## src/rtl/instr_encoder_pkg.sv

```systemverilog
// Instruction word layout, opcode constants and encoder FSM states.
// The decoder in the core imports the same package, so both ends agree on field placement.
package instr_encoder_pkg;

  localparam int INSTR_W  = 32;

  localparam int PFIX_W   = 2;
  localparam int OPCODE_W = 6;
  localparam int REG_W    = 4;
  localparam int IMM_W    = 16;

  localparam int PFIX_LSB   = 30;
  localparam int OPCODE_LSB = 24;
  localparam int RS_LSB     = 20;
  localparam int RD_LSB     = 16;
  localparam int IMM_LSB    = 0;

  localparam logic [OPCODE_W-1:0] OP_HLT = 6'b001011;

  typedef enum logic [2:0] {
    S_IDLE  = 3'd0,
    S_LOAD  = 3'd1,
    S_WRITE = 3'd2,
    S_DONE  = 3'd3,
    S_ERROR = 3'd4
  } enc_state_t;

  // Pulls the opcode back out of a packed word.
  function automatic logic [OPCODE_W-1:0] word_opcode(input logic [INSTR_W-1:0] w);
    return w[OPCODE_LSB +: OPCODE_W];
  endfunction

endpackage

```

## src/rtl/instr_encoder_if.sv

```systemverilog
// Program-load bundle, memory write port and status signals of the encoder.
// slave = encoder side; master = loader/memory side.
interface instr_encoder_if #(
  parameter int ADDR_W = 8
);
  import instr_encoder_pkg::*;

  logic                  start;
  logic [ADDR_W-1:0]     base_addr;
  logic                  in_valid;
  logic                  in_ready;
  logic [PFIX_W-1:0]     in_pfix;
  logic [OPCODE_W-1:0]   in_opcode;
  logic [REG_W-1:0]      in_rs;
  logic [REG_W-1:0]      in_rd;
  logic [IMM_W-1:0]      in_imm;
  logic                  mem_we;
  logic [ADDR_W-1:0]     mem_addr;
  logic [INSTR_W-1:0]    mem_wdata;
  logic                  mem_ack;
  logic [ADDR_W:0]       count;
  logic                  done;
  logic                  overflow;

  modport slave (
    input  start, base_addr, in_valid, in_pfix, in_opcode, in_rs, in_rd, in_imm, mem_ack,
    output in_ready, mem_we, mem_addr, mem_wdata, count, done, overflow
  );

  modport master (
    output start, base_addr, in_valid, in_pfix, in_opcode, in_rs, in_rd, in_imm, mem_ack,
    input  in_ready, mem_we, mem_addr, mem_wdata, count, done, overflow
  );

endinterface

```

## src/rtl/instr_encoder_pack.sv

```systemverilog
// Combinational field packer: pure concatenation, no field checks.
module instr_pack
  import instr_encoder_pkg::*;
(
  input  logic [PFIX_W-1:0]   pfix,
  input  logic [OPCODE_W-1:0] opcode,
  input  logic [REG_W-1:0]    rs,
  input  logic [REG_W-1:0]    rd,
  input  logic [IMM_W-1:0]    imm,
  output logic [INSTR_W-1:0]  word
);

  // Place each field at its package-defined bit position.
  always_comb begin
    word = '0;
    word[PFIX_LSB   +: PFIX_W]   = pfix;
    word[OPCODE_LSB +: OPCODE_W] = opcode;
    word[RS_LSB     +: REG_W]    = rs;
    word[RD_LSB     +: REG_W]    = rd;
    word[IMM_LSB    +: IMM_W]    = imm;
  end

endmodule

```

## src/rtl/instr_encoder.sv

```systemverilog
// Instruction encoder: packs field bundles and writes them to sequential
// instruction-memory addresses until a HLT word lands or the address space runs out.
module instr_encoder
  import instr_encoder_pkg::*;
#(
  parameter int ADDR_W = 8
) (
  input  logic            clk,
  input  logic            rst,
  instr_encoder_if.slave  bus
);

  enc_state_t          state;
  logic [ADDR_W-1:0]   addr;
  logic [INSTR_W-1:0]  wdata;
  logic [ADDR_W:0]     count;
  logic                ready;
  logic                we;
  logic                done;
  logic                overflow;
  logic [INSTR_W-1:0]  packed_word;

  instr_pack u_pack (
    .pfix   (bus.in_pfix),
    .opcode (bus.in_opcode),
    .rs     (bus.in_rs),
    .rd     (bus.in_rd),
    .imm    (bus.in_imm),
    .word   (packed_word)
  );

  // Load FSM; every output is a register so the memory port sees clean levels.
  always_ff @(posedge clk or posedge rst) begin
    if (rst) begin
      state    <= S_IDLE;
      addr     <= '0;
      wdata    <= '0;
      count    <= '0;
      ready    <= 1'b0;
      we       <= 1'b0;
      done     <= 1'b0;
      overflow <= 1'b0;
    end else begin
      case (state)
        S_IDLE, S_DONE, S_ERROR: begin
          if (bus.start) begin
            state    <= S_LOAD;
            addr     <= bus.base_addr;
            count    <= '0;
            ready    <= 1'b1;
            done     <= 1'b0;
            overflow <= 1'b0;
          end
        end
        S_LOAD: begin
          if (bus.in_valid) begin
            wdata <= packed_word;
            we    <= 1'b1;
            ready <= 1'b0;
            state <= S_WRITE;
          end
        end
        S_WRITE: begin
          // Address and data stay frozen until the memory acknowledges.
          if (bus.mem_ack) begin
            we    <= 1'b0;
            count <= count + (ADDR_W+1)'(1);
            if (word_opcode(wdata) == OP_HLT) begin
              state <= S_DONE;
              done  <= 1'b1;
            end else if (&addr) begin
              // Never wrap: the top address was just written, stop here.
              state    <= S_ERROR;
              overflow <= 1'b1;
            end else begin
              addr  <= addr + ADDR_W'(1);
              ready <= 1'b1;
              state <= S_LOAD;
            end
          end
        end
        default: begin
          state <= S_IDLE;
          ready <= 1'b0;
          we    <= 1'b0;
        end
      endcase
    end
  end

  assign bus.in_ready  = ready;
  assign bus.mem_we    = we;
  assign bus.mem_addr  = addr;
  assign bus.mem_wdata = wdata;
  assign bus.count     = count;
  assign bus.done      = done;
  assign bus.overflow  = overflow;

endmodule

```

## src/flat_wrapper.sv

```systemverilog
// flat-port wrapper written by rule: the top's interface ports become plain ports
module instr_encoder_flat import instr_encoder_pkg::*;
#(
  parameter int ADDR_W = 8
)
  (clk, rst, bus_start, bus_base_addr, bus_in_valid, bus_in_pfix, bus_in_opcode, bus_in_rs, bus_in_rd, bus_in_imm, bus_mem_ack, bus_in_ready, bus_mem_we, bus_mem_addr, bus_mem_wdata, bus_count, bus_done, bus_overflow);
  instr_encoder_if #(.ADDR_W(ADDR_W)) bus_i ();
  input  logic clk;
  input  logic rst;
  input wire logic [$bits(bus_i.start)-1:0] bus_start;
  input wire logic [$bits(bus_i.base_addr)-1:0] bus_base_addr;
  input wire logic [$bits(bus_i.in_valid)-1:0] bus_in_valid;
  input wire logic [$bits(bus_i.in_pfix)-1:0] bus_in_pfix;
  input wire logic [$bits(bus_i.in_opcode)-1:0] bus_in_opcode;
  input wire logic [$bits(bus_i.in_rs)-1:0] bus_in_rs;
  input wire logic [$bits(bus_i.in_rd)-1:0] bus_in_rd;
  input wire logic [$bits(bus_i.in_imm)-1:0] bus_in_imm;
  input wire logic [$bits(bus_i.mem_ack)-1:0] bus_mem_ack;
  output wire logic [$bits(bus_i.in_ready)-1:0] bus_in_ready;
  output wire logic [$bits(bus_i.mem_we)-1:0] bus_mem_we;
  output wire logic [$bits(bus_i.mem_addr)-1:0] bus_mem_addr;
  output wire logic [$bits(bus_i.mem_wdata)-1:0] bus_mem_wdata;
  output wire logic [$bits(bus_i.count)-1:0] bus_count;
  output wire logic [$bits(bus_i.done)-1:0] bus_done;
  output wire logic [$bits(bus_i.overflow)-1:0] bus_overflow;
  assign bus_i.start = bus_start;
  assign bus_i.base_addr = bus_base_addr;
  assign bus_i.in_valid = bus_in_valid;
  assign bus_i.in_pfix = bus_in_pfix;
  assign bus_i.in_opcode = bus_in_opcode;
  assign bus_i.in_rs = bus_in_rs;
  assign bus_i.in_rd = bus_in_rd;
  assign bus_i.in_imm = bus_in_imm;
  assign bus_i.mem_ack = bus_mem_ack;
  assign bus_in_ready = bus_i.in_ready;
  assign bus_mem_we = bus_i.mem_we;
  assign bus_mem_addr = bus_i.mem_addr;
  assign bus_mem_wdata = bus_i.mem_wdata;
  assign bus_count = bus_i.count;
  assign bus_done = bus_i.done;
  assign bus_overflow = bus_i.overflow;
  instr_encoder #(.ADDR_W(ADDR_W)) u_core (.clk(clk), .rst(rst), .bus(bus_i));
endmodule
```

## config.mk

```make
export PLATFORM = asap7
export DESIGN_NAME = instr_encoder_flat
export DESIGN_NICKNAME = d
export VERILOG_FILES = /design/src/rtl/instr_encoder_pkg.sv /design/src/rtl/instr_encoder_if.sv /design/src/rtl/instr_encoder_pack.sv /design/src/rtl/instr_encoder.sv /design/src/flat_wrapper.sv
export SDC_FILE = /design/constraint.sdc
export NUM_CORES = 1
export LEC_CHECK = 0
export ABC_AREA = 1
export BUFFER_PORTS_ARGS = -buffer_cell BUFx2_ASAP7_75t_R
export CORE_AREA = 1.5 1.5 11.9 12.1
export CORNER = BC
export DETAILED_ROUTE_END_ITERATION = 8
export DIE_AREA = 0 0 13.4 13.6
export PLACE_DENSITY = 0.69
export SLEW_MARGIN = 20
export SYNTH_ARGS = -nofsm -noshare
export SYNTH_HDL_FRONTEND = slang
export SYNTH_SLANG_ARGS = --single-unit
```

## constraint.sdc

```tcl
# times in ps, capacitances in fF
create_clock -name clk -period 200 [get_ports clk]
set_clock_uncertainty 5 [all_clocks]
set_input_delay 10 -clock clk [delete_from_list [all_inputs] [get_ports clk]]
set_output_delay 10 -clock clk [all_outputs]
set_load 2 [all_outputs]
```

Yosys cells after proc, flatten, opt, wreduce, memory -nomap -nowiden --
Cells that the tools add are included.
Word-level totals: register bits 56, output and inout bits 53, input port bits 45
Cells by class: bitwise gates (word level) 1, reduce and logical (&&, ||, !) cells 12, mux-type cells 31, eq/ne operators 12, add/sub/neg operators 2
Operators by type and width (number):
- $mux 8 | 4
- $mux 9 | 2
- $pmux 9 s2 | 1
- $pmux 8 s2 | 1
- $mux 3 | 5
- $reduce_and 5->1 | 3
- $mux 1 | 13
- $ne 2x2->1 const B | 5
- $add 9x1->9 const B | 1
- $pmux 3 s3 | 1
- $reduce_and 3->1 | 3
- $add 8x1->8 const B | 1
- $reduce_and 8->1 | 1
- $eq 3x2->1 const B | 2
- $eq 6x4->1 const B | 1
- $pmux 1 s3 | 2
- $ne 2x1->1 const B | 2
- $pmux 1 s2 | 2
- $reduce_and 4->1 | 1
- $eq 3x1->1 const B | 1
- $eq 3x3->1 const B | 1
- $logic_not 3->1 | 1
- $reduce_or 3->1 | 1
- $reduce_and 2->1 | 1
- 2 further kinds | 2

Logic depth before layout (Yosys ltp) --
Gate-level depths: netlist of the first run.
depth in word-level cells 5, mapped depth 9, depth with buffers taken out 7

By module --
From an unflattened synthesis of the first run, not the netlist that was laid out.
Second synthesis, totals: cells, all modules 371, area total of the unflattened synthesis 49.689 sq um
By module, submodules not included:
- instr_encoder | sequential area each 21.228 sq um, cells an instance 339, area each 47.356 sq um, instances 1
- instr_pack | sequential area each 0.000 sq um, cells an instance 32, area each 2.333 sq um, instances 1

Worst setup path after synthesis of the first run --
OpenSTA, ideal clock, no wires.
kind reg2reg, start point reg u_core.count[0] (netlist: u_core.bus.count[0]), end point reg u_core.count[6] (netlist: u_core.bus.count[6]), required time 180.0 ps, cell stages (with the launch flop) 7, arrival time 161.9 ps, setup slack 18.1 ps, clock period less this slack 181.9 ps, path through DFFASRHQNx1 > NOR2x1 > NAND2x1 > NOR2x1 > XOR2x2 > NAND2x1 > OAI21x1
Between the ends: word-level cells in the longest chain between the ends 3
RTL lines:
- start, declared | RTL line instr_encoder.sv:16 | logic [ADDR_W:0] count;
- start signal, assigned | RTL line instr_encoder.sv:67 | count <= count + (ADDR_W+1)'(1);
- $add 9x1->9 | RTL line instr_encoder.sv:67
- $mux 9 | RTL line instr_encoder.sv:65 | if (bus.mem_ack) begin
- $pmux 9 s2 | RTL line instr_encoder.sv:44 | case (state)
Every way passes these cells. The select of a mux whose other input is x is not followed. A chain may end at the register's enable or synchronous reset.

Worst setup path after layout of the first run --
start point reg u_core.state[0], end point reg u_core.wdata[12] (netlist: u_core.bus.mem_wdata[12])
Between the ends: word-level cells in the longest chain between the ends 2
RTL lines:
- start, declared | RTL line instr_encoder.sv:13 | enc_state_t state;
- start signal, assigned | RTL line instr_encoder.sv:35 | state <= S_IDLE;
- start signal, assigned | RTL line instr_encoder.sv:47 | state <= S_LOAD;
- start signal, assigned | RTL line instr_encoder.sv:60 | state <= S_WRITE;
- $eq 3x1->1 | RTL line instr_encoder.sv:44
- $reduce_and 2->1 (no line)
- end signal, assigned | RTL line instr_encoder.sv:57 | wdata <= packed_word;
- end, declared | RTL line instr_encoder.sv:15 | logic [INSTR_W-1:0] wdata;
Every way passes these cells.

==> results of run 1 <==
==> worst min-delay path, delay by kind of cell <==
kind / cells / cell delay, ps
buffers and inverters: 4 / 71
==> final timing paths <==
path	from	slack [ps]	end
worst max-delay path	u_core.state[0]	6	u_core.bus.mem_wdata[12]
worst min-delay path	rst	-0.5	u_core.bus.mem_wdata[27]
worst max register to register	u_core.state[0]	6	u_core.bus.mem_wdata[12]
worst min register to register	u_core.bus.mem_we	33	u_core.bus.mem_we
max in group asynchronous	rst	149	u_core.bus.count[3]
min in group clk	bus_in_rs[0]	2	u_core.bus.mem_wdata[20]
==> stage by stage <==
step | setup slack [ps] | util | cell area (sq um) | cells | total power [mW]
after global routing | 1.15 | 0.634 | 67.4 | 688 | 2.55
after floorplan | 18.1 | - | 49.3 | 398 | 1.86
after global placement | 13.3 | 0.552 | 58.7 | 574 | 2.17
after CTS | 4.53 | 0.625 | 66.4 | 676 | 2.46
final | 5.93 | 0.634 | 67.4 | 688 | 2.46
after detailed placement | 11.3 | 0.552 | 58.7 | 574 | 2.18
==> state kept, by name, summed over array words and instances (netlist names) <==
signal and flops:
u_core.bus.in_ready 1, u_core.bus.done 1, u_core.bus.count 9, u_core.bus.mem_wdata 32, u_core.bus.mem_addr 8, u_core.state 3
u_core.bus.mem_we 1, u_core.bus.overflow 1
==> cell families (layout without fill, tap and decap cells) <==
group,Yosys count,count (layout)
flops,56,56
compound gates,93,93
xor+xnor,4,4
other cells,1,56
simple gates,105,105
buf+inv,84,298
==> layout make-up <==
cell class	instances	area share
sequential	56	0.315
multi-input combinational	202	0.308
timing repair buffer	224	0.250
inverter	66	0.0452
tie	56	0.0363
tap	76	0.0329
clock buffer	7	0.0115
clock inverter	1	0.00151
==> where the power goes <==
group / total (mW) / switching [mW] / internal (mW)
sequential: 0.735 / 0.0993 / 0.636
combinational: 1.49 / 0.856 / 0.635
clock: 0.236 / 0.140 / 0.0963
==> layout by cell type, fill, tap and decap left out, drive strengths merged <==
cell	count
INV	67
AOI22	3
DFFASRHQN	56
AOI211	1
NAND2	19
XOR2	3
AND2	7
NOR2	28
OAI21	32
AOI21	10
BUF	231
XNOR2	1
AND3	37
AO21	43
OR2	1
OR3	1
TIEHI	56
OR4	1
OA21	4
NOR3	5
NAND3	6
==> metal layers <==
metal  share of wire  wire, um  GRT usage
M7                 0         0          0
M6                 0         0          0
M5             0.049        55     0.0200
M4              0.11       125     0.0335
M3              0.49       555      0.151
M2              0.35       396      0.154
==> timing repair <==
item                                   CTS  global route
setup endpoints to repair                0            34
endpoints found under the hold margin   99            11
gates resized for setup                  0             3
setup buffers                            0             1
hold buffers                            94            11
==> flow_metrics.env, run 1 <==
export IMPL_grt_pass1_wl_um=1780
export IMPL_first_pass_iters=4
export IMPL_insertion_delay_ps=44
export IMPL_cap_violations=0
export IMPL_worstSetupStartpointType="flop"
export IMPL_tightest_slew_ps=140
export IMPL_synthTopCellsByCount="INVx1 (61), DFFASRHQNx1 (56), AO21x1 (43), AND3x1 (37), OAI21x1 (32)"
export IMPL_outcome="finished with violations"
export IMPL_cts_made_buffers=5
export IMPL_ant_nets=0
export IMPL_slowest_delay_ps=54
export IMPL_die_area_sq_um=182
export IMPL_die_y_um=13.6
export IMPL_synth_cell_type_count=31
export IMPL_max_freq_mhz=5150
export IMPL_ys_seq_area_frac=0.453
export IMPL_synth_comb_area_leader="simple AND/OR/NAND/NOR gates"
export IMPL_clock_path_buffers=2
export IMPL_violations="negative hold slack"
export IMPL_multiInputGateArea_sq_um=20.8
export IMPL_die_w_um=13.4
export IMPL_grt_use_total=0.0735
export IMPL_synth_async_reset_ratio=1.00
export IMPL_dp_hpwl_um=790
export IMPL_fill_cells=551
export IMPL_gp_congestion=0.524
export IMPL_path_delay_family="buffers and inverters"
export IMPL_rsz0062_at_grt="false"
export IMPL_synth_fa_ha_area_frac=0
export IMPL_globalRouteOverflowTotal=0
export IMPL_nets=656
export IMPL_syn_to_final_growth_pct=43.8
export IMPL_arrival_ps=221
export IMPL_powerDensity_mw_per_mm2=36500
export IMPL_diodes=0
export IMPL_vias=4036
export IMPL_clock_sinks=56
export IMPL_cp_buffers_inverters=3
export IMPL_synthXorXnorAreaFrac=0.0137
export IMPL_leakagePower_nw=32.4
export IMPL_synth_top_area_cell="DFFASRHQNx1"
export IMPL_relSlewSlack=0.561
export IMPL_cp_depth=7
export IMPL_hold_class="in2async"
export IMPL_wl_per_cell_um=1.64
export IMPL_synth_flop_cell="DFFASRHQNx1"
export IMPL_syn_area_sq_um=46.9
export IMPL_rr_worst_depth=7
export IMPL_end_kind="flop"
export IMPL_synth_most_common_cell="INVx1"
export IMPL_grt_pass1_vias=3884
export IMPL_synth_compound_area_share=0.206
export IMPL_drive_above_1_share=0.422
export IMPL_via_per_inst=5.87
export IMPL_path_cells="BUFx3 > INVx4 > NAND2x2 > NOR2x1 > BUFx4f > AND3x1 > AO21x1"
export IMPL_numPortBuffers=97
export IMPL_drc=0
export IMPL_required_ps=227
export IMPL_synthCells=343
export IMPL_cp_max_fo=33
export IMPL_ios=98
export IMPL_grt_max_degree=57
export IMPL_yosysTopAreaCellShare=0.453
export IMPL_synth_area_leaders="DFFASRHQNx1 (45%), AO21x1 (8.0%), OAI21x1 (8.0%)"
export IMPL_avgSynthCellArea_sq_um=0.137
export IMPL_drt_iter0_markers=72
export IMPL_routed_wirelength_um=1130
export IMPL_setup_viol=0
export IMPL_ys_ff_latch=56
export IMPL_htree_levels=2
export IMPL_cts_tree="done"
export IMPL_clk_pin_slew_ps=37
export IMPL_row_count=38
export IMPL_hold_violations=1
export IMPL_synth_simple_gate_area_frac=0.223
export IMPL_timing_final_max_slew_violations=0
export IMPL_core_sq_um=106
export IMPL_period_share=0.970
export IMPL_tns_ps=0
export IMPL_yosysWarnings=1
export IMPL_register_area_sq_um=21.2
export IMPL_period_needed_ps=194
export IMPL_vdd_drop_max_mv=9.55
export IMPL_path_class="reg2reg"
export IMPL_critPathSlowestCell="DFFASRHQNx1"
export IMPL_initial_core_util=0.441
export IMPL_holdWs_ps=-0.491
export IMPL_root_buffer="BUFx2"
No activity file was read; power rests on OpenSTA's default activity.
==> run 2, diff against run 1 <==
Settings changed: CORE_AREA 1.5 1.5 11.9 12.1 to 1.5 1.5 12.5 12.7, DIE_AREA 0 0 13.4 13.6 to 0 0 14 14.2, PLACE_DENSITY 0.69 to unset.
==> run 2 against run 1 <==
Highest routed layer unchanged; count of clock-buffer cells in the layout shrank 2; largest cell class unchanged; the run now ends clean; register-to-register slack is essentially flat; die area grew 9.1%; non-clock buffer count shrank 12; cell area shrank 0.80%; combinational power is essentially flat; via count shrank 2.7%; fmax is essentially flat; hold slack gained 1.9 ps.
==> flow_metrics.env, run 2 (same netlist as run 1, synthesis figures left out) <==
export IMPL_drt_iter0_markers=104
export IMPL_tns_ps=0
export IMPL_cp_startpoint="u_core.state[1]"
export IMPL_design_area_sq_um=66.9
export IMPL_cts_tree="done"
export IMPL_placed_cells=579
export IMPL_hold_class="in2reg"
export IMPL_cp_max_fo=33
export IMPL_diodes=0
export IMPL_die_area_sq_um=199
export IMPL_gp_congestion=0.549
export IMPL_cap_violations=0
export IMPL_period_share=0.970
export IMPL_grt_pass1_vias=3743
export IMPL_htree_levels=2
export IMPL_path_cells="BUFx6f > NAND2x2 > NOR2x1 > BUFx3 > AND3x1 > AO21x1"
export IMPL_root_buffer="BUFx4"
export IMPL_leakagePower_nw=31.8
export IMPL_hold_violations=0
export IMPL_max_freq_mhz=5150
export IMPL_initial_core_util=0.386
export IMPL_cts_made_buffers=5
export IMPL_regToRegSetupSlack_ps=6
export IMPL_required_ps=228
export IMPL_grt_pass1_wl_um=1760
export IMPL_p_comb_frac=0.607
export IMPL_critPathSlowestCell="DFFASRHQNx1"
export IMPL_arrival_ps=222
export IMPL_nets=644
export IMPL_outcome="complete, no violations"
export IMPL_path_class="reg2reg"
export IMPL_period_needed_ps=194
export IMPL_end_kind="flop"
export IMPL_fin_cells=682
export IMPL_drt_m2_wl_um=412
export IMPL_clk_pin_slew_ps=25
export IMPL_rsz0062_at_grt="false"
export IMPL_powerDensity_mw_per_mm2=36600
export IMPL_ant_nets=0
export IMPL_vdd_drop_max_mv=12.7
export IMPL_fill_cells=658
export IMPL_clock_sinks=56
export IMPL_cts_resized=0
export IMPL_slowest_delay_ps=55
export IMPL_row_count=41
export IMPL_grt_max_degree=57
export IMPL_switchingPower_mw=1.10
export IMPL_largest_reg_flops=32
export IMPL_place_area_sq_um=58.9
export IMPL_via_per_inst=5.76
export IMPL_clock_power_share=0.092
export IMPL_final_common_cell="BUFx2"
export IMPL_drc=0
export IMPL_tightest_slew_ps=128
export IMPL_dp_hpwl_um=773
export IMPL_setup_viol=0
export IMPL_switching_share=0.448
export IMPL_hold_depth=5
export IMPL_rr_worst_depth=6
export IMPL_die_y_um=14.2
export IMPL_die_w_um=14
export IMPL_syn_to_final_growth_pct=42.7
export IMPL_p_int_mw=1.35
export IMPL_sequentialPowerShare=0.301
export IMPL_globalRouteOverflowTotal=0
export IMPL_timing_final_max_slew_violations=0
export IMPL_ios=98
export IMPL_insertion_delay_ps=46
export IMPL_mostFrequentLayoutCells="BUFx2 (191), INVx1 (61), DFFASRHQNx1 (56), TIEHIx1 (56), AO21x1 (43)"
export IMPL_clock_path_buffers=2
export IMPL_wl_m4_um=102
export IMPL_min_from="bus_in_imm[8]"
export IMPL_first_pass_iters=3
export IMPL_worstSetupStartpointType="flop"
export IMPL_grt_use_total=0.0668
export IMPL_vias=3928
export IMPL_power_mw=2.45
export IMPL_routed_wirelength_um=1070
export IMPL_numPortBuffers=97
export IMPL_drive_above_1_share=0.408
export IMPL_wl_per_cell_um=1.57
export IMPL_wl_m3_um=511
export IMPL_post_route_util=0.551
export IMPL_core_sq_um=121
export IMPL_relSlewSlack=0.600
export IMPL_reg2reg_from="u_core.state[1]"
==> run 2: cell types whose count changed in the layout (fill, tap and decap cells not counted), sizes merged <==
cell / previous run / this run
BUF: 231 / 217
INV: 67 / 68
CKINVDC: 0 / 1
==> run 2: metrics by stage <==
stage | hold slack (ps) | setup slack [ps]
floorplan | 8.30 | 18.1
global placement | 21.5 | 11.4
detailed placement | 22.0 | 9.82
CTS | 0.0150 | 5.21
global route | 0.0235 | 1.28
finish | 1.36 | 5.95
==> run 2: final timing paths <==
kind                                            end
setup / recovery           u_core.bus.mem_wdata[27]
hold / removal              u_core.bus.mem_wdata[8]
setup reg to reg           u_core.bus.mem_wdata[27]
hold reg to reg                   u_core.bus.mem_we
max in group asynchronous  u_core.bus.mem_wdata[20]
min in group asynchronous    u_core.bus.mem_addr[7]
==> run 2: power groups by stage <==
stage / Sequential, mW / Clock (mW) / Combinational, mW
floorplan: 0.742 / 0 / 1.11
global placement: 0.748 / 0 / 1.43
detailed placement: 0.751 / 0 / 1.43
CTS: 0.737 / 0.232 / 1.48
global route: 0.747 / 0.241 / 1.57
finish: 0.736 / 0.225 / 1.49
==> run 2: layer usage <==
| layer | share of wire | up-vias | GRT usage |
|---|---|---|---|
| M7 | 0 | - | 0 |
| M6 | 0 | 0 | 0 |
| M5 | 0.044 | 0 | 0.0197 |
| M4 | 0.095 | 51 | 0.0284 |
| M3 | 0.48 | 193 | 0.133 |
| M2 | 0.38 | 2139 | 0.147 |
| M1 | - | 1545 | - |
==> run 2: what timing repair did <==
action | 4_1_cts | 5_1_grt
setup endpoints to repair | 0 | 1
setup buffers | 0 | 1
endpoints found under the hold margin | 71 | 1
hold buffers | 92 | 1
==> run 2: cell type report <==
cell class | count | area, sq um | area share
multi-input combinational | 202 | 20.8 | 0.310
tap | 82 | 2.39 | 0.0357
clock inverter | 3 | 0.525 | 0.00785
clock buffer | 5 | 0.510 | 0.00763
sequential | 56 | 21.2 | 0.317
inverter | 66 | 3.03 | 0.0453
timing repair buffer | 212 | 16.0 | 0.239
tie | 56 | 2.45 | 0.0366
==> run 2: critical path: cells and delay by family, from the launching register on <==
family	cells	cell delay, ps
AOI/OAI and AO/OA	1	12
buffers and inverters	2	56
DFF	1	55
and+or+nand+nor	3	44
